===== src/rtl/pwm_pkg.sv =====
// Shared types and constants for the PWM timebase: counter width, counting modes
// and the controller state encoding.
package pwm_pkg;

    localparam int unsigned CNT_W = 16;

    typedef logic [CNT_W-1:0] cnt_t;
    typedef logic [1:0]       mode_t;

    // 2'b11 is not a mode of its own; the next-value logic counts it as up
    localparam mode_t MODE_UP     = 2'b00;
    localparam mode_t MODE_DOWN   = 2'b01;
    localparam mode_t MODE_UPDOWN = 2'b10;

    typedef enum logic [1:0] {
        IDLE     = 2'd0,
        RUN      = 2'd1,
        STOPPING = 2'd2
    } state_t;

endpackage


===== src/rtl/pwm_timebase_ctrl_if.sv =====
// Control/status bundle of the PWM timebase; the master drives the controls,
// the slave (the timebase itself) drives the count and status outputs.
interface pwm_timebase_ctrl_if;
    import pwm_pkg::*;

    logic  i_start;
    logic  i_stop;
    logic  i_oneshot;
    mode_t i_mode;
    cnt_t  i_period;
    logic  i_sync;
    cnt_t  i_phase;

    cnt_t  o_counter;
    cnt_t  o_counter_next;
    logic  o_dir;
    logic  o_zero;
    logic  o_period_match;
    logic  o_running;
    logic  o_done;

    modport master (
        output i_start, i_stop, i_oneshot, i_mode, i_period, i_sync, i_phase,
        input  o_counter, o_counter_next, o_dir, o_zero, o_period_match,
               o_running, o_done
    );

    modport slave (
        input  i_start, i_stop, i_oneshot, i_mode, i_period, i_sync, i_phase,
        output o_counter, o_counter_next, o_dir, o_zero, o_period_match,
               o_running, o_done
    );

endinterface


===== src/rtl/pwm_timebase_next.sv =====
// Combinational next-count / next-direction logic for one counting step,
// including the phase reload and the period-end flag.
module pwm_timebase_next
    import pwm_pkg::*;
(
    input  cnt_t  counter,
    input  logic  dir,
    input  mode_t mode,
    input  cnt_t  period,
    input  logic  sync,
    input  cnt_t  phase,
    output cnt_t  next_count,
    output logic  next_dir,
    output logic  period_end
);

    always_comb begin
        next_count = counter;
        next_dir   = dir;
        period_end = 1'b0;
        case (mode)
            MODE_DOWN: begin
                period_end = (counter == '0);
                next_dir   = 1'b1;
                next_count = period_end ? period : counter - 1'b1;
            end
            MODE_UPDOWN: begin
                // a zero period pins the count at 0 and makes every cycle a period end
                period_end = (dir && (counter == '0)) || (period == '0);
                if (period == '0) begin
                    next_count = '0;
                    next_dir   = dir ? (counter != '0) : 1'b1;
                end else if (!dir) begin
                    if (counter >= period) begin
                        next_dir   = 1'b1;
                        next_count = counter - 1'b1;
                    end else begin
                        next_count = counter + 1'b1;
                    end
                end else if (counter == '0) begin
                    next_dir   = 1'b0;
                    next_count = cnt_t'(1);
                end else begin
                    next_count = counter - 1'b1;
                end
            end
            default: begin
                period_end = (counter >= period);
                next_dir   = 1'b0;
                next_count = period_end ? '0 : counter + 1'b1;
            end
        endcase

        if (sync) begin
            next_count = (phase < period) ? phase : period;
            next_dir   = 1'b0;
        end
    end

endmodule


===== src/rtl/pwm_timebase_ctrl.sv =====
// PWM timebase controller: IDLE/RUN/STOPPING sequencing around a 16-bit
// up/down/up-down counter with live period, phase sync and one-shot support.
module pwm_timebase_ctrl
    import pwm_pkg::*;
(
    input  logic                 i_clk,
    input  logic                 i_reset,
    pwm_timebase_ctrl_if.slave   bus
);

    state_t state, state_nx;
    cnt_t   counter, counter_nx, calc_count;
    logic   dir, dir_nx, calc_dir;
    logic   done;
    mode_t  mode_q;
    logic   oneshot_q;
    logic   active, sync_run, period_end, stop_exit;

    assign active   = (state != IDLE);
    assign sync_run = active && bus.i_sync;
    // a sync in the period-end cycle cancels a pending stop until the next period end
    assign stop_exit = active && period_end && !bus.i_sync
                       && ((state == STOPPING) || oneshot_q);

    pwm_timebase_next u_next (
        .counter    (counter),
        .dir        (dir),
        .mode       (mode_q),
        .period     (bus.i_period),
        .sync       (sync_run),
        .phase      (bus.i_phase),
        .next_count (calc_count),
        .next_dir   (calc_dir),
        .period_end (period_end)
    );

    always_ff @(posedge i_clk or posedge i_reset) begin
        if (i_reset) state <= IDLE;
        else         state <= state_nx;
    end

    always_comb begin
        state_nx = state;
        case (state)
            IDLE:     if (bus.i_start) state_nx = RUN;
            RUN:      if (stop_exit) state_nx = IDLE;
                      else if (bus.i_stop) state_nx = STOPPING;
            STOPPING: if (stop_exit) state_nx = IDLE;
            default:  state_nx = IDLE;
        endcase
    end

    always_comb begin
        counter_nx = counter;
        dir_nx     = dir;
        if (!active) begin
            if (bus.i_start) begin
                counter_nx = (bus.i_mode == MODE_DOWN) ? bus.i_period : '0;
                dir_nx     = (bus.i_mode == MODE_DOWN);
            end
        end else if (stop_exit) begin
            counter_nx = '0;
            dir_nx     = 1'b0;
        end else begin
            counter_nx = calc_count;
            dir_nx     = calc_dir;
        end
    end

    always_ff @(posedge i_clk or posedge i_reset) begin
        if (i_reset) begin
            counter   <= '0;
            dir       <= 1'b0;
            done      <= 1'b0;
            mode_q    <= MODE_UP;
            oneshot_q <= 1'b0;
        end else begin
            counter <= counter_nx;
            dir     <= dir_nx;
            done    <= stop_exit;
            if (!active && bus.i_start) begin
                mode_q    <= bus.i_mode;
                oneshot_q <= bus.i_oneshot;
            end
        end
    end

    always_comb begin
        bus.o_counter      = counter;
        bus.o_counter_next = counter_nx;
        bus.o_dir          = dir;
        bus.o_zero         = active && (counter == '0);
        bus.o_period_match = active && (counter == bus.i_period);
        bus.o_running      = active;
        bus.o_done         = done;
    end

endmodule

===== src/flat_wrapper.sv =====
// flat-port wrapper written by rule: the top's interface ports become plain ports
module pwm_timebase_ctrl_flat import pwm_pkg::*;
  (i_clk, i_reset, bus_i_start, bus_i_stop, bus_i_oneshot, bus_i_mode, bus_i_period, bus_i_sync, bus_i_phase, bus_o_counter, bus_o_counter_next, bus_o_dir, bus_o_zero, bus_o_period_match, bus_o_running, bus_o_done);
  pwm_timebase_ctrl_if bus_i ();
  input  logic i_clk;
  input  logic i_reset;
  input wire logic [$bits(bus_i.i_start)-1:0] bus_i_start;
  input wire logic [$bits(bus_i.i_stop)-1:0] bus_i_stop;
  input wire logic [$bits(bus_i.i_oneshot)-1:0] bus_i_oneshot;
  input wire logic [$bits(bus_i.i_mode)-1:0] bus_i_mode;
  input wire logic [$bits(bus_i.i_period)-1:0] bus_i_period;
  input wire logic [$bits(bus_i.i_sync)-1:0] bus_i_sync;
  input wire logic [$bits(bus_i.i_phase)-1:0] bus_i_phase;
  output wire logic [$bits(bus_i.o_counter)-1:0] bus_o_counter;
  output wire logic [$bits(bus_i.o_counter_next)-1:0] bus_o_counter_next;
  output wire logic [$bits(bus_i.o_dir)-1:0] bus_o_dir;
  output wire logic [$bits(bus_i.o_zero)-1:0] bus_o_zero;
  output wire logic [$bits(bus_i.o_period_match)-1:0] bus_o_period_match;
  output wire logic [$bits(bus_i.o_running)-1:0] bus_o_running;
  output wire logic [$bits(bus_i.o_done)-1:0] bus_o_done;
  assign bus_i.i_start = bus_i_start;
  assign bus_i.i_stop = bus_i_stop;
  assign bus_i.i_oneshot = bus_i_oneshot;
  assign bus_i.i_mode = bus_i_mode;
  assign bus_i.i_period = bus_i_period;
  assign bus_i.i_sync = bus_i_sync;
  assign bus_i.i_phase = bus_i_phase;
  assign bus_o_counter = bus_i.o_counter;
  assign bus_o_counter_next = bus_i.o_counter_next;
  assign bus_o_dir = bus_i.o_dir;
  assign bus_o_zero = bus_i.o_zero;
  assign bus_o_period_match = bus_i.o_period_match;
  assign bus_o_running = bus_i.o_running;
  assign bus_o_done = bus_i.o_done;
  pwm_timebase_ctrl u_core (.i_clk(i_clk), .i_reset(i_reset), .bus(bus_i));
endmodule

===== config.mk =====
export PLATFORM = asap7
export DESIGN_NAME = pwm_timebase_ctrl_flat
export DESIGN_NICKNAME = d
export VERILOG_FILES = /design/src/rtl/pwm_pkg.sv /design/src/rtl/pwm_timebase_ctrl_if.sv /design/src/rtl/pwm_timebase_next.sv /design/src/rtl/pwm_timebase_ctrl.sv /design/src/flat_wrapper.sv
export SDC_FILE = /design/constraint.sdc
export NUM_CORES = 1
export LEC_CHECK = 0
export ABC_AREA = 1
export BUFFER_PORTS_ARGS = -buffer_cell BUFx2_ASAP7_75t_R
export CORE_UTILIZATION = 37
export CORNER = BC
export CTS_CLUSTER_SIZE = 14
export DETAILED_ROUTE_END_ITERATION = 10
export SLEW_MARGIN = 20
export SYNTH_ARGS = -nofsm -noshare
export SYNTH_HDL_FRONTEND = slang
export SYNTH_SLANG_ARGS = --single-unit

===== constraint.sdc =====
# times in ps, capacitances in fF
create_clock -name i_clk -period 240 [get_ports i_clk]
set_input_delay 12 -clock i_clk [delete_from_list [all_inputs] [get_ports i_clk]]
set_output_delay 12 -clock i_clk [all_outputs]
set_load 5 [all_outputs]

Yosys cells after proc, flatten, opt, wreduce, memory -nomap -nowiden
Cells that the tools add are included.
Word-level totals
  flip-flop bits (word level): 23
Operators by class
  add/sub/neg operators: 2
  order comparisons: 2
  eq/ne operators: 9
  mux-type cells: 29
  reduce and logical (&&, ||, !) cells: 19
Operators by type and width (number)
  16-bit 2-to-1 mux: 12
  16-bit zero test: 2
  16-bit one-hot mux with 2 select lines: 1
  16-bit by 1-bit adder with 16-bit output, second input constant: 1
  16-bit == test: 1
  16-bit greater-or-equal comparator: 1
  16-bit < comparator: 1
  16-bit nonzero test: 1
  16-bit by 1-bit subtractor with 16-bit output, second input constant: 1
  1-bit 2-to-1 mux: 9
  1-bit logical AND: 8
  2-bit 2-to-1 mux: 4
  2-bit by 1-bit == test with 1-bit output, second input constant: 3
  2-bit one-hot mux with 3 select lines: 1
  2-bit == test, second input constant: 2
  1-bit one-hot mux with 2 select lines: 2
  2-bit nonzero test: 2
  3-bit by 2-bit != test with 1-bit output, second input constant: 1
  3-bit AND reduction: 1
  1-bit zero test: 2
  2-bit zero test: 1
  1-bit logical OR: 2
  2-bit by 1-bit != test with 1-bit output, second input constant: 1
  2-bit != test, second input constant: 1

Longest topological paths before layout
Gate-level depths: netlist (run 1).
  word-level depth: 9
  mapped depth: 15

Hierarchy
Synthesis (run 1) repeated with hierarchy kept, for this count alone.
Unflattened totals
  cells, all modules: 618
  area total of the unflattened synthesis: 68.234 µm²
By module, submodules not included
  pwm_timebase_next: times used 1, cells each 421, area each 43.755 µm², seq. area each 0.000 µm²
  pwm_timebase_ctrl: times used 1, cells each 197, area each 24.480 µm², seq. area each 8.719 µm²

Worst setup path before layout (run 1)
Ideal clock, no wire load.
  path type: flip-flop to flip-flop
  start: register u_core.counter[4] (netlist: u_core.bus.o_counter[4])
  end: register u_core.counter[0] (netlist: u_core.bus.o_counter[0])
  arrival: 269.9 ps
  data required time: 220.6 ps
  path slack: -49.3 ps
  stages on the path, launching flop included: 14
  path buffers: 2
  period minus slack after synthesis: 289.3 ps
  cells stage by stage: DFFASRHQNx1 BUFx6f NAND2x2 NOR2x1 NAND2x2 NOR3x2 NAND3x2 NOR2x2 AOI21x1 AOI21x1 AOI21x1 BUFx6f OAI21x1 NAND2x1
Between the ends
  cells in the longest elaborated chain, start to end: 9
RTL lines
  from (decl): line pwm_timebase_ctrl.sv:12  | cnt_t counter, counter_nx, calc_count;
  from (signal assigned): line pwm_timebase_ctrl.sv:78  | counter <= counter_nx;
  branches (longest 7 deep; another with 16-bit greater-or-equal comparator)
  16-bit 2-to-1 mux (*): line pwm_timebase_ctrl.sv:61  | end else if (stop_exit) begin
  16-bit 2-to-1 mux (*): line pwm_timebase_ctrl.sv:56  | if (!active) begin
  via bus_o_counter_next[0]: line flat_wrapper.sv:15  | output wire logic [$bits(bus_i.o_counter_next)-1:0] bus_o_counter_next;
Mark *: on every way through the listed nets, which the timed path passes.
A chain may end at the register's enable or synchronous reset.

Final worst setup path (run 1)
  start: register u_core.counter[0] (netlist: u_core.bus.o_counter[0])
  end: output bus_o_counter_next[14]
Between the ends
  cells in the longest elaborated chain, start to end: 9
RTL lines (line)
  branches (longest 7 deep; another with 16-bit by 1-bit adder with 16-bit output)
  16-bit 2-to-1 mux (*): pwm_timebase_ctrl.sv:61
  16-bit 2-to-1 mux (*): pwm_timebase_ctrl.sv:56
  to (decl): flat_wrapper.sv:15
Every way passes the cells marked *.

==> impl_results.md, run 1 <==
- Proportion of layout cells with a drive suffix above 1: 41.4%
- Compound-Gate Fraction of Synth Area: about a third
- FP Rows: 49
- Synth top area share: 13.1%
- Worst path required time: between 200 and 250 ps
- Hold Vio Cnt, Final: 0
- CTS tree: done
- CP startpoint kind: flop
- Critical path arrival: 307 ps
- Synthesized area: 66.6 um2
- Pwr/cell area: approximately 35000 nW/um2
- Root buffer cell: BUFx4
- Sequential-to-total area share from yosys stat: between 10% and 20%
- Failing checks: negative setup slack
- Iter 0 DRT Violations: 84
- Clock buffer depth: 2
- Final net count: roughly 900
- Vias in the first global route: 5817
- I/O Buffers: between 70 and 80
- Yosys warnings: 1
- Largest family of logic cells by synthesized area: simple AND/OR/NAND/NOR gates
- Avg Inst Size Synth: ~0.11 um2
- First-pass GRT wire length: 2.93 mm
- Die boundary width: approximately 15 um
- TritonRoute pass-1 iters: 4
- Die Y: between 15 and 20 um
- Top sig layer: M5
- DP Area: 85.7 um2
- Slew HR: slightly below 50%
- Routability cong.: ~0.57
- Cells after Synth: between 600 and 700
- RSZ-0062 raised after global routing: yes
- Final Cycle Share: 133%
- Remaining DRCs: 0
- Seq cells post-synth: 23
- Final worst setup slack: -79.0 ps
- ANT cells: 0
- Synth-to-layout area growth: 36.3%
- CTS H-tree depth: 1
- Clock transition at path regs: about 23 ps
- Worst-Skew Late Latency: 43 ps
- Leak: just under 60 nW
- Unique cell type count in the Yosys netlist: 35
- Worst Tran Pin Value: 163 ps
- Adder-cell share of the synthesized area: less than 1%
- Origin of the critical flop-to-flop path: u_core.bus.o_counter[0]
- Core area: roughly 180 um2
- VDD IR max: between 0.007 and 0.008 V
- GRT Total Usage: 9.50%
- Grt ovf: 0
- Final ANT Viol Nets: 0
- DR WL M4: roughly 160 um
- IO Pins: 77
- Routed len/inst: slightly below 2 um
- Final Hold Slack: around 0.38 ps
- Routed length on M3: just over 900 um
- Design Area, Final: 90.7 um2
- # fillers: 997
- Crit path launch: u_core.bus.o_counter[0]
- Total wire length: approximately 1.9 mm
- Largest net degree at the start of global routing: 24
- Num CTS Buffers: 3
- Total Neg Setup Slack: -1543 ps
- Sink Count: 23
- Beginning of the worst hold path: bus_i_period[15]
- Max-Cap Viols: 0
- Final setup viols: 35
- Status: complete, but fails checks
- Via count: 6053
- Final worst path period need: between 300 and 400 ps
- WL M2: 736 um
- Top cells by area, synth: NAND2x1 13%, DFFASRHQNx1 13%, NOR2x1 11%
- Fmax: 3.13 GHz
- Synth Flop Type: DFFASRHQNx1
- Hold Crit Class: input port to flop
- Post-synthesis simple-gate area fraction: between 30% and 40%
- CP max FO: 7
- Via density: about 6.4
- Final Max Tran Viols: 0
- Area leader, netlist: NAND2x1
- Total Die Area: ~240 um2
- Xor and xnor area share after synthesis: slightly below 8%
- Initial core utilization: 37.7%
- DP Wirelength: 1.50 mm
- Final core occ: between 50 and 60%
- Synth async-reset ratio: 100%
- Worst setup EP type: primary output
- Worst Setup Path Type: flop to primary output
- Final Skew: 3.10 ps
==> worst paths after layout <==
check	depth (start not counted)	slack, ps	to
worst max register to register	14	-29	u_core.bus.o_counter[4]
max in group asynchronous	2	207	u_core.bus.o_counter[7]
worst max-delay path	14	-79	bus_o_counter_next[14]
worst min register to register	2	56	u_core.oneshot_q
worst min-delay path	4	0.4	u_core.bus.o_counter[15]
min in group asynchronous	2	7	u_core.bus.o_counter[15]
==> placed cells by master (no fill, tap or decap), types with 9 or more instances in the layout <==
cell	instances
AOI21x1	53
DFFASRHQNx1	23
OAI21x1	62
BUFx3	151
NAND2x2	12
INVx1	82
XOR2x2	24
NOR2x1	78
NAND2x1	92
BUFx6f	24
OA21x2	9
AO21x1	25
TIEHIx1	23
AND2x2	13
AOI22x1	17
BUFx2	77
==> critical path: stages (launching register included) <==
cell and delay (ps):
DFFASRHQNx1 52, NAND2x2 17, NOR2x2 12, NAND2x2 15, NOR3x2 15, BUFx6f 18, NAND3x2 14, OAI21x1 11
AOI21x1 11, AOI21x1 11, AOI21x1 18, BUFx6f 20, OAI21x1 11, OAI21x1 13, BUFx3 19
==> cell usage after synthesis (2+ instances only) <==
cell         number
AO22x1            4
NOR3x1            8
AND3x1            8
BUFx4f            2
OR2x2             4
DFFASRHQNx1      23
OA21x2            9
OAI21x1          62
BUFx2            31
NOR2x1           83
AOI211x1          8
XOR2x2           24
AO31x2            2
INVx2             4
OR4x1             3
AND4x1            3
AO21x1           25
NOR2x2            2
XNOR2x2           8
AND2x2           15
NAND2x2           4
BUFx3             9
NAND3x1           8
AOI21x1          53
NAND2x1         100
INVx1            86
AOI22x1          17
BUFx6f            4
==> power breakdown <==
| group | leakage (nW) | internal (mW) | total, mW | switching (mW) |
|---|---|---|---|---|
| registers | 2.54 | 0.217 | 0.279 | 0.0624 |
| clock network | 0.457 | 0.0585 | 0.116 | 0.0571 |
| logic | 55.3 | 1.19 | 2.75 | 1.56 |
| total | 58.3 | 1.46 | 3.14 | 1.68 |
==> routing by layer <==
layer  GRT usage [%]  vias up
M6                 0        0
M1                 -     2403
M2              22.3     3291
M3              19.9      309
M7                 0        -
M4              2.12       50
M5              1.34        0
==> layout make-up <==
| class | count | area, um2 | share of cell area [%] |
|---|---|---|---|
| tap | 98 | 2.86 | 3.15 |
| inverter | 90 | 4.05 | 4.47 |
| sequential | 23 | 8.72 | 9.61 |
| multi-input combinational | 456 | 51.2 | 56.5 |
| clock buffer | 4 | 0.539 | 0.594 |
| timing repair buffer | 252 | 22.3 | 24.6 |
| tie | 23 | 1.01 | 1.11 |
==> through the flow <==
step           setup slack (ps)  std cells  power [mW]
6_report                  -79.0        946        3.14
5_1_grt                   -90.4        946        3.26
4_1_cts                   -81.6        939        3.10
3_5_place_dp              -43.4        908        2.85
3_3_place_gp              -43.7        908        2.83
2_1_floorplan             -47.9        638        2.21
==> state kept, by name, summed over array words and instances (netlist names) <==
register / flops
u_core.bus.o_counter: 16
u_core.bus.o_dir: 1
u_core.bus.o_done: 1
u_core.mode_q: 2
u_core.oneshot_q: 1
u_core.state: 2
==> timing repair <==
action	4_1_cts	5_1_grt
pin swaps	15	14
setup endpoints to repair	37	37
hold endpoints to repair	14	0
resized for setup	36	13
setup buffers	7	10
cloned	2	0
hold buffers	19	0
==> cells by family after synthesis <==
kind of cell               after synthesis
DFF                                     23
xor gates and xnor gates                32
AOI/OAI and AO/OA                      180
adders and majority gates                1
other                                    1
and+or+nand+nor                        243
buffers and inverters                  136
Note: power is estimated with default switching activity, not from simulation.
==> run 2: changes to the inputs <==
--- a/config.mk
+++ b/config.mk
@@ -7,10 +7,13 @@
 export LEC_CHECK = 0
 export ABC_AREA = 1
 export BUFFER_PORTS_ARGS = -buffer_cell BUFx2_ASAP7_75t_R
-export CORE_UTILIZATION = 37
+export CELL_PAD_IN_SITES_DETAIL_PLACEMENT = 0
+export CELL_PAD_IN_SITES_GLOBAL_PLACEMENT = 2
+export CORE_UTILIZATION = 33
 export CORNER = BC
 export CTS_CLUSTER_SIZE = 14
 export DETAILED_ROUTE_END_ITERATION = 10
+export PLACE_DENSITY_LB_ADDON = 0.1
 export SLEW_MARGIN = 20
 export SYNTH_ARGS = -nofsm -noshare
 export SYNTH_HDL_FRONTEND = slang
==> run 2 against run 1 <==
The flow finishes with violations (negative hold slack, negative setup slack). Final cell count increased by 1.2%. First-iteration DRC count decreased by 7.1%. Total power rose by 0.90%. Core utilization down 5.7 points. Combinational power is essentially flat. Largest power group unchanged. Highest routed layer unchanged. Largest cell class unchanged. Maximum frequency is 1.2% lower. Critical path type unchanged.
==> impl_results.md, run 2 (same netlist as run 1, synthesis figures left out) <==
- Total wire length: 1.97 mm (+6.2%)
- Final net count: 894 (+0.56%)
- Worst-Skew Late Latency: 44 ps (about the same)
- Via count: 6053 (unchanged)
- ANT cells: 0 (unchanged)
- TritonRoute pass-1 iters: 4 (unchanged)
- CP startpoint kind: flop
- Largest net degree at the start of global routing: 24 (unchanged)
- Via density: 6.32 (-1.1%)
- Leak: 58.3 nW (about the same)
- Initial core utilization: 33.5% (-4.2 points)
- Routability cong.: 0.586 (+2.1%)
- Clock transition at path regs: 24 ps (about the same)
- Worst Tran Pin Value: 168 ps (+5.25 ps)
- Int Pwr: 1.48 mW (+1.5%)
- DP Wirelength: 1.59 mm (+5.8%)
- Clock buffer depth: 2 (unchanged)
- Crit path launch: u_core.bus.o_counter[5]
- FF/Latch Area: 8.72 um2 (unchanged)
- Crit path capture: bus_o_counter_next[8]
- FP Rows: 52 (+6.1%)
- DP Area: 85.5 um2 (-0.34%)
- # fillers: 1133 (+14%)
- Most common cell after layout, fill and taps aside: BUFx3
- Most used cell along the critical path: AOI21x1
- Sink Count: 23 (unchanged)
- Worst setup EP type: primary output
- CTS H-tree depth: 1 (unchanged)
- CTS tree: done
- Total Neg Setup Slack: -1758 ps (-215 ps)
- Final Max Tran Viols: 0 (unchanged)
- RR Endpoint: u_core.bus.o_counter[5]
- Final Skew: 2.73 ps (-0.374 ps)
- Final worst setup slack: -82.9 ps (-3.86 ps)
- Multi-input logic area: 50.9 um2 (-0.71%)
- Vias in the first global route: 5699 (-2.0%)
- VDD IR max: 0.00708 V (-8.8%)
- Pwr/cell area: 34900 nW/um2 (+0.81%)
- IO Pins: 77 (unchanged)
- Combinational power share: 87.4% (about the same)
- Final setup viols: 37 (+5.7%)
- Slew HR: 47.6% (-1.6 points)
- Design Area, Final: 90.8 um2 (about the same)
- Crit path cell chain: BUFx3, XNOR2x2, NOR2x1, NAND2x1, INVx2, AOI21x1, OAI21x1, NAND2x1, AOI21x1, AOI21x1, BUFx6f, OAI21x1, NAND2x2, BUFx6f
- Synth-to-layout area growth: 36.4% (about the same)
- Slowest cell delay on critical path: 58 ps (+6 ps)
- Core area: 199 um2 (+13%)
- R2R Setup Slk: -42 ps (-13 ps)
- Root buffer cell: BUFx4
- RSZ-0062 raised after global routing: yes
- Slowest-stage cell, CP: DFFASRHQNx1
- First-pass GRT wire length: 2.99 mm (+2.1%)
- Hold Vio Cnt, Final: 1 (+1)
- Final ANT Viol Nets: 0 (unchanged)
- Iter 0 DRT Violations: 78 (-7.1%)
- Final Cycle Share: 135% (+1.6 points)
- Sw Share: 53.2% (-0.28 points)
- Final worst path period need: 323 ps (+3.86 ps)
- Worst r2r path cells: 15 (+1)
- CP max FO: 5 (-2)
- Switch Pwr: 1.69 mW (+0.36%)
- Max-Cap Viols: 0 (unchanged)
- Grt ovf: 0 (unchanged)
- GRT Total Usage: 9.04% (-0.46 points)
- Failing checks: negative hold slack, negative setup slack
- I/O Buffers: 76 (unchanged)
- Proportion of power drawn by the clock network: 3.8% (about the same)
- Proportion of layout cells with a drive suffix above 1: 41.1% (-0.24 points)
- Worst path required time: 228 ps (about the same)
- Routed len/inst: 2.05 um (+4.9%)
- Fmax: 3.10 GHz (-1.2%)
- Critical path arrival: 311 ps (+4 ps)
- Die boundary width: 16.2 um (+5.1%)
- Max reg flops: 16 (unchanged)
- Most frequent cells in the layout: 156 x BUFx3, 94 x NAND2x1, 84 x INVx1, 79 x BUFx2, 78 x NOR2x1
- Origin of the critical flop-to-flop path: u_core.bus.o_counter[5]
- Total Die Area: 263 um2 (+11%)
- Worst Setup Path Type: flop to primary output
- Num CTS Buffers: 3 (unchanged)
- Power share of the sequential group: 8.8% (about the same)
- Hold Crit Class: input port to flop
- Status: complete, but fails checks
- Final Hold Slack: -0.254 ps (-0.638 ps)
- Die Y: 16.2 um (+5.1%)
- Remaining DRCs: 0 (unchanged)
## run 2: power groups by stage
stage	Combinational (mW)	Sequential, mW	Clock (mW)
after floorplan	1.95	0.255	0
after global placement	2.58	0.286	0
after detailed placement	2.59	0.288	0
after CTS	2.71	0.281	0.119
after global routing	2.89	0.283	0.125
final	2.77	0.279	0.119
## run 2: layout make-up
type | instances | share of cell area, %
Multi-Input combinational cell | 456 | 56.0
Timing Repair Buffer | 257 | 24.9
Sequential cell | 23 | 9.60
Inverter | 90 | 4.43
Tap cell | 104 | 3.34
Tie cell | 23 | 1.11
Clock buffer | 4 | 0.594
## run 2: layer usage
metal | vias up | routed length [um] | track usage [%]
M7 | - | 0 | 0
M6 | 0 | 0 | 0
M5 | 0 | 41 | 1.52
M4 | 43 | 119 | 1.54
M3 | 241 | 969 | 18.6
M2 | 3354 | 835 | 21.9
M1 | 2415 | - | -
## run 2: worst min path at each step
| stage | from | cells after the start | to | slack (ps) |
|---|---|---|---|---|
| 4_1_cts | bus_i_phase[2] | 5 | u_core.bus.o_counter[2] | 0.2 |
| 2_1_floorplan | bus_i_stop | 1 | u_core.state[1] | 14 |
| 3_3_place_gp | bus_i_oneshot | 2 | u_core.oneshot_q | 27 |
| 5_1_grt | bus_i_oneshot | 4 | u_core.oneshot_q | 0.4 |
| 6_report | bus_i_phase[2] | 5 | u_core.bus.o_counter[2] | -0.3 |
| 3_5_place_dp | bus_i_oneshot | 2 | u_core.oneshot_q | 27 |
## run 2: metrics by stage
step           total power [mW]  utilization [%]  worst slack [ps]  instances
4_1_cts                    3.11             45.0             -82.8        946
5_1_grt                    3.29             45.7             -94.7        957
3_3_place_gp               2.87             43.0             -37.7        912
3_5_place_dp               2.88             43.0             -37.6        912
6_report                   3.17             45.7             -82.9        957
2_1_floorplan              2.21                -             -47.9        638
## run 2: timing repair
item,CTS,global route
cloned,0,1
gates resized for setup,33,13
hold buffers,21,0
setup buffers,12,14
pin swaps,36,25
setup endpoints to repair,36,37
endpoints found under the hold margin,15,0
## run 2: critical path, delay by kind of cell, from the launching register on
family                 cells  cell delay [ps]
XOR/XNOR                   1               21
flip-flops                 1               58
buffers and inverters      4               65
AND/OR/NAND/NOR            4               51
AO/OA/AOI/OAI              5               65
==> run 3: changes to the inputs <==
--- a/config.mk
+++ b/config.mk
@@ -14,6 +14,8 @@
 export CTS_CLUSTER_SIZE = 14
 export DETAILED_ROUTE_END_ITERATION = 10
 export PLACE_DENSITY_LB_ADDON = 0.1
+export REMOVE_ABC_BUFFERS = 1
+export SETUP_SLACK_MARGIN = 5.0
 export SLEW_MARGIN = 20
 export SYNTH_ARGS = -nofsm -noshare
 export SYNTH_HDL_FRONTEND = slang
==> run 3 against run 2 <==
The flow finishes with violations (negative setup slack). First-iteration DRC count decreased by 45%. Maximum frequency increased by 0.27%. Sequential power about the same. Final cell count increased by 0.31%. Clock skew decreased by 0.24 ps. Worst setup slack improved by 0.87 ps. Register-to-register slack improved by 10 ps. Critical path depth unchanged. Global-route usage increased by 0.068 points. Non-clock buffer count increased by 3. Core utilization about the same.
==> impl_results.md, run 3 (same netlist as run 1, synthesis figures left out) <==
- Status: complete, but fails checks
- Failing checks: negative setup slack
- Most common cell after layout, fill and taps aside: BUFx3
- Largest net degree at the start of global routing: 24 (unchanged)
- GRT Total Usage: 9.11% (+0.068 points)
- WHS Path Cells: 4 (-1)
- VDD IR max: 0.00624 V (-12%)
- Worst setup EP type: primary output
- Hold Crit Class: input port to flop
- Final net count: 897 (+0.34%)
- Most frequent cells in the layout: 154 x BUFx3, 98 x NAND2x1, 84 x INVx1, 82 x BUFx2, 80 x NOR2x1
- Slew HR: 47.6% (about the same)
- Final ANT Viol Nets: 0 (unchanged)
- I/O Buffers: 76 (unchanged)
- Total Power: 3.13 mW (-1.2%)
- Pwr/cell area: 34500 nW/um2 (-1.2%)
- Sink Count: 23 (unchanged)
- TritonRoute pass-1 iters: 2 (-2)
- CP max FO: 7 (+2)
- Worst Setup Path Type: flop to primary output
- Beginning of the worst hold path: bus_i_period[4]
- CP top delay family: compound AO/OA/AOI/OAI gates
- Grt ovf: 0 (unchanged)
- Routed length on M3: 946 um (-2.4%)
- Remaining DRCs: 0 (unchanged)
- RSZ-0062 raised after global routing: yes
- Final Cycle Share: 134% (-0.36 points)
- Final Skew: 2.49 ps (-0.238 ps)
- Die Y: 16.2 um (unchanged)
- Fmax: 3.11 GHz (+0.27%)
- IO Pins: 77 (unchanged)
- DP Wirelength: 1.60 mm (+0.81%)
- Clock buffer depth: 2 (unchanged)
- M3 GRT Util: 18.6% (+0.023 points)
- Pre-CTS WS: -41.3 ps (-3.63 ps)
- Worst-Skew Late Latency: 43 ps (about the same)
- Clock transition at path regs: 23 ps (-2 ps)
- Num CTS Buffers: 3 (unchanged)
- Crit path cell chain: BUFx3, XNOR2x2, NOR2x2, BUFx3, AOI21x1, OAI21x1, AOI21x1, BUFx3, OAI21x1, NAND2x1, NAND3x1, AOI21x1, OAI21x1, BUFx3
- Final setup viols: 36 (-2.7%)
- Total Die Area: 263 um2 (unchanged)
- Critical path buffer and inverter count: 4 (unchanged)
- Worst path required time: 228 ps (about the same)
- Final worst path period need: 322 ps (-0.871 ps)
- Max-Cap Viols: 0 (unchanged)
- Routability cong.: 0.559 (-4.7%)
- M4 GRT Util: 1.90% (+0.36 points)
- Proportion of layout cells with a drive suffix above 1: 40.7% (-0.49 points)
- Final core occ: 45.7% (about the same)
- Final Hold Slack: 0.733 ps (+0.987 ps)
- Max reg flops: 16 (unchanged)
- R2R Setup Slk: -31 ps (+10 ps)
- Routed len/inst: 2.04 um (-0.87%)
- Critical path arrival: 310 ps (about the same)
- Final Max Tran Viols: 0 (unchanged)
- Origin of the critical flop-to-flop path: u_core.bus.o_counter[4]
- Global Route M2 Usage: 22.1% (+0.15 points)
- Leak: 58.4 nW (+0.16%)
- Most used cell along the critical path: BUFx3
- Via density: 6.29 (-0.49%)
- Final worst setup slack: -82.0 ps (+0.871 ps)
- Iter 0 DRT Violations: 43 (-45%)
- Synth-to-layout area growth: 36.3% (about the same)
- CTS H-tree depth: 1 (unchanged)
- CP startpoint kind: flop
- Initial core utilization: 33.5% (unchanged)
- FP Rows: 52 (unchanged)
- Slowest cell delay on critical path: 54 ps (-4 ps)
- Most Used Layer, Global Route: M2
- DR WL M4: 128 um (+7.6%)
- Worst Tran Pin Value: 168 ps (-0.0641 ps)
- Worst min-delay path endpoint: u_core.bus.o_counter[4]
- WL M2: 843 um (+0.96%)
- Stages on worst setup path: 14 (unchanged)
- ANT cells: 0 (unchanged)
- Total wire length: 1.96 mm (-0.56%)
- Core area: 199 um2 (unchanged)
- Root buffer cell: BUFx4
- CTS tree: done
- Die boundary width: 16.2 um (unchanged)
- First-pass GRT wire length: 3.02 mm (+0.94%)
- RR Endpoint: u_core.bus.o_counter[14]
- Via count: 6042 (-0.18%)
- Slowest-stage cell, CP: DFFASRHQNx1
- Vias in the first global route: 5772 (+1.3%)
- Hold Vio Cnt, Final: 0 (-1)
- Worst r2r path cells: 15 (unchanged)
run 3: cell types whose count changed in the layout (fill, tap and decap cells not counted), moves of 2 or more:
cell and change:
NAND2x1 +4, NOR2x1 +2, NAND2x2 -4, BUFx2 +3, NOR2x2 -2, BUFx3 -2
run 3: worst max path at each step:
stage                             start                        to  slack, ps
2_1_floorplan   u_core.bus.o_counter[9]  u_core.bus.o_counter[10]       -113
3_3_place_gp   u_core.bus.o_counter[10]     bus_o_counter_next[9]        -40
3_5_place_dp   u_core.bus.o_counter[10]     bus_o_counter_next[9]        -41
4_1_cts         u_core.bus.o_counter[4]     bus_o_counter_next[9]        -83
5_1_grt         u_core.bus.o_counter[4]    bus_o_counter_next[14]        -95
6_report        u_core.bus.o_counter[6]     bus_o_counter_next[9]        -82
run 3: worst reg2reg max path, delay by kind of cell, from the launching register on:
family,cells,stage delay (ps)
flip-flops,1,56
AO/OA/AOI/OAI,3,31
AND/OR/NAND/NOR,8,100
buffers and inverters,3,45
XOR/XNOR,1,29
run 3: stage by stage:
| stage | setup TNS [ps] | area [um2] | cells |
|---|---|---|---|
| 6_report | -1601 | 90.8 | 960 |
| 4_1_cts | -1578 | 90.0 | 953 |
| 5_1_grt | -2037 | 90.8 | 960 |
| 3_3_place_gp | -856 | 85.9 | 915 |
| 3_5_place_dp | -890 | 85.9 | 915 |
| 2_1_floorplan | -3239 | 63.7 | 592 |
run 3: power breakdown:
group	internal, mW	switching [mW]	leakage (nW)
logic	1.19	1.54	55.4
clock network	0.0585	0.0565	0.457
registers	0.217	0.0637	2.54
run 3: area by class of cell:
| cell class | count | area, um2 |
|---|---|---|
| sequential | 23 | 8.72 |
| timing repair buffer | 260 | 22.9 |
| inverter | 90 | 4.02 |
| multi-input combinational | 456 | 50.5 |
| tap | 104 | 3.03 |
| tie | 23 | 1.01 |
| clock buffer | 4 | 0.539 |
| fill | 1168 | 108 |
run 3: timing repair:
item	CTS	global route
hold buffers	23	0
endpoints found under the setup margin	37	37
pin swaps	21	15
hold endpoints to repair	16	0
setup buffers	15	8
gates resized for setup	27	7
run 3: routing by layer:
layer,part of all wire (%),vias up
M4,6.5,37
M3,48,255
M2,43,3329
M5,1.8,0
M7,0,-
M6,0,0
M1,-,2421
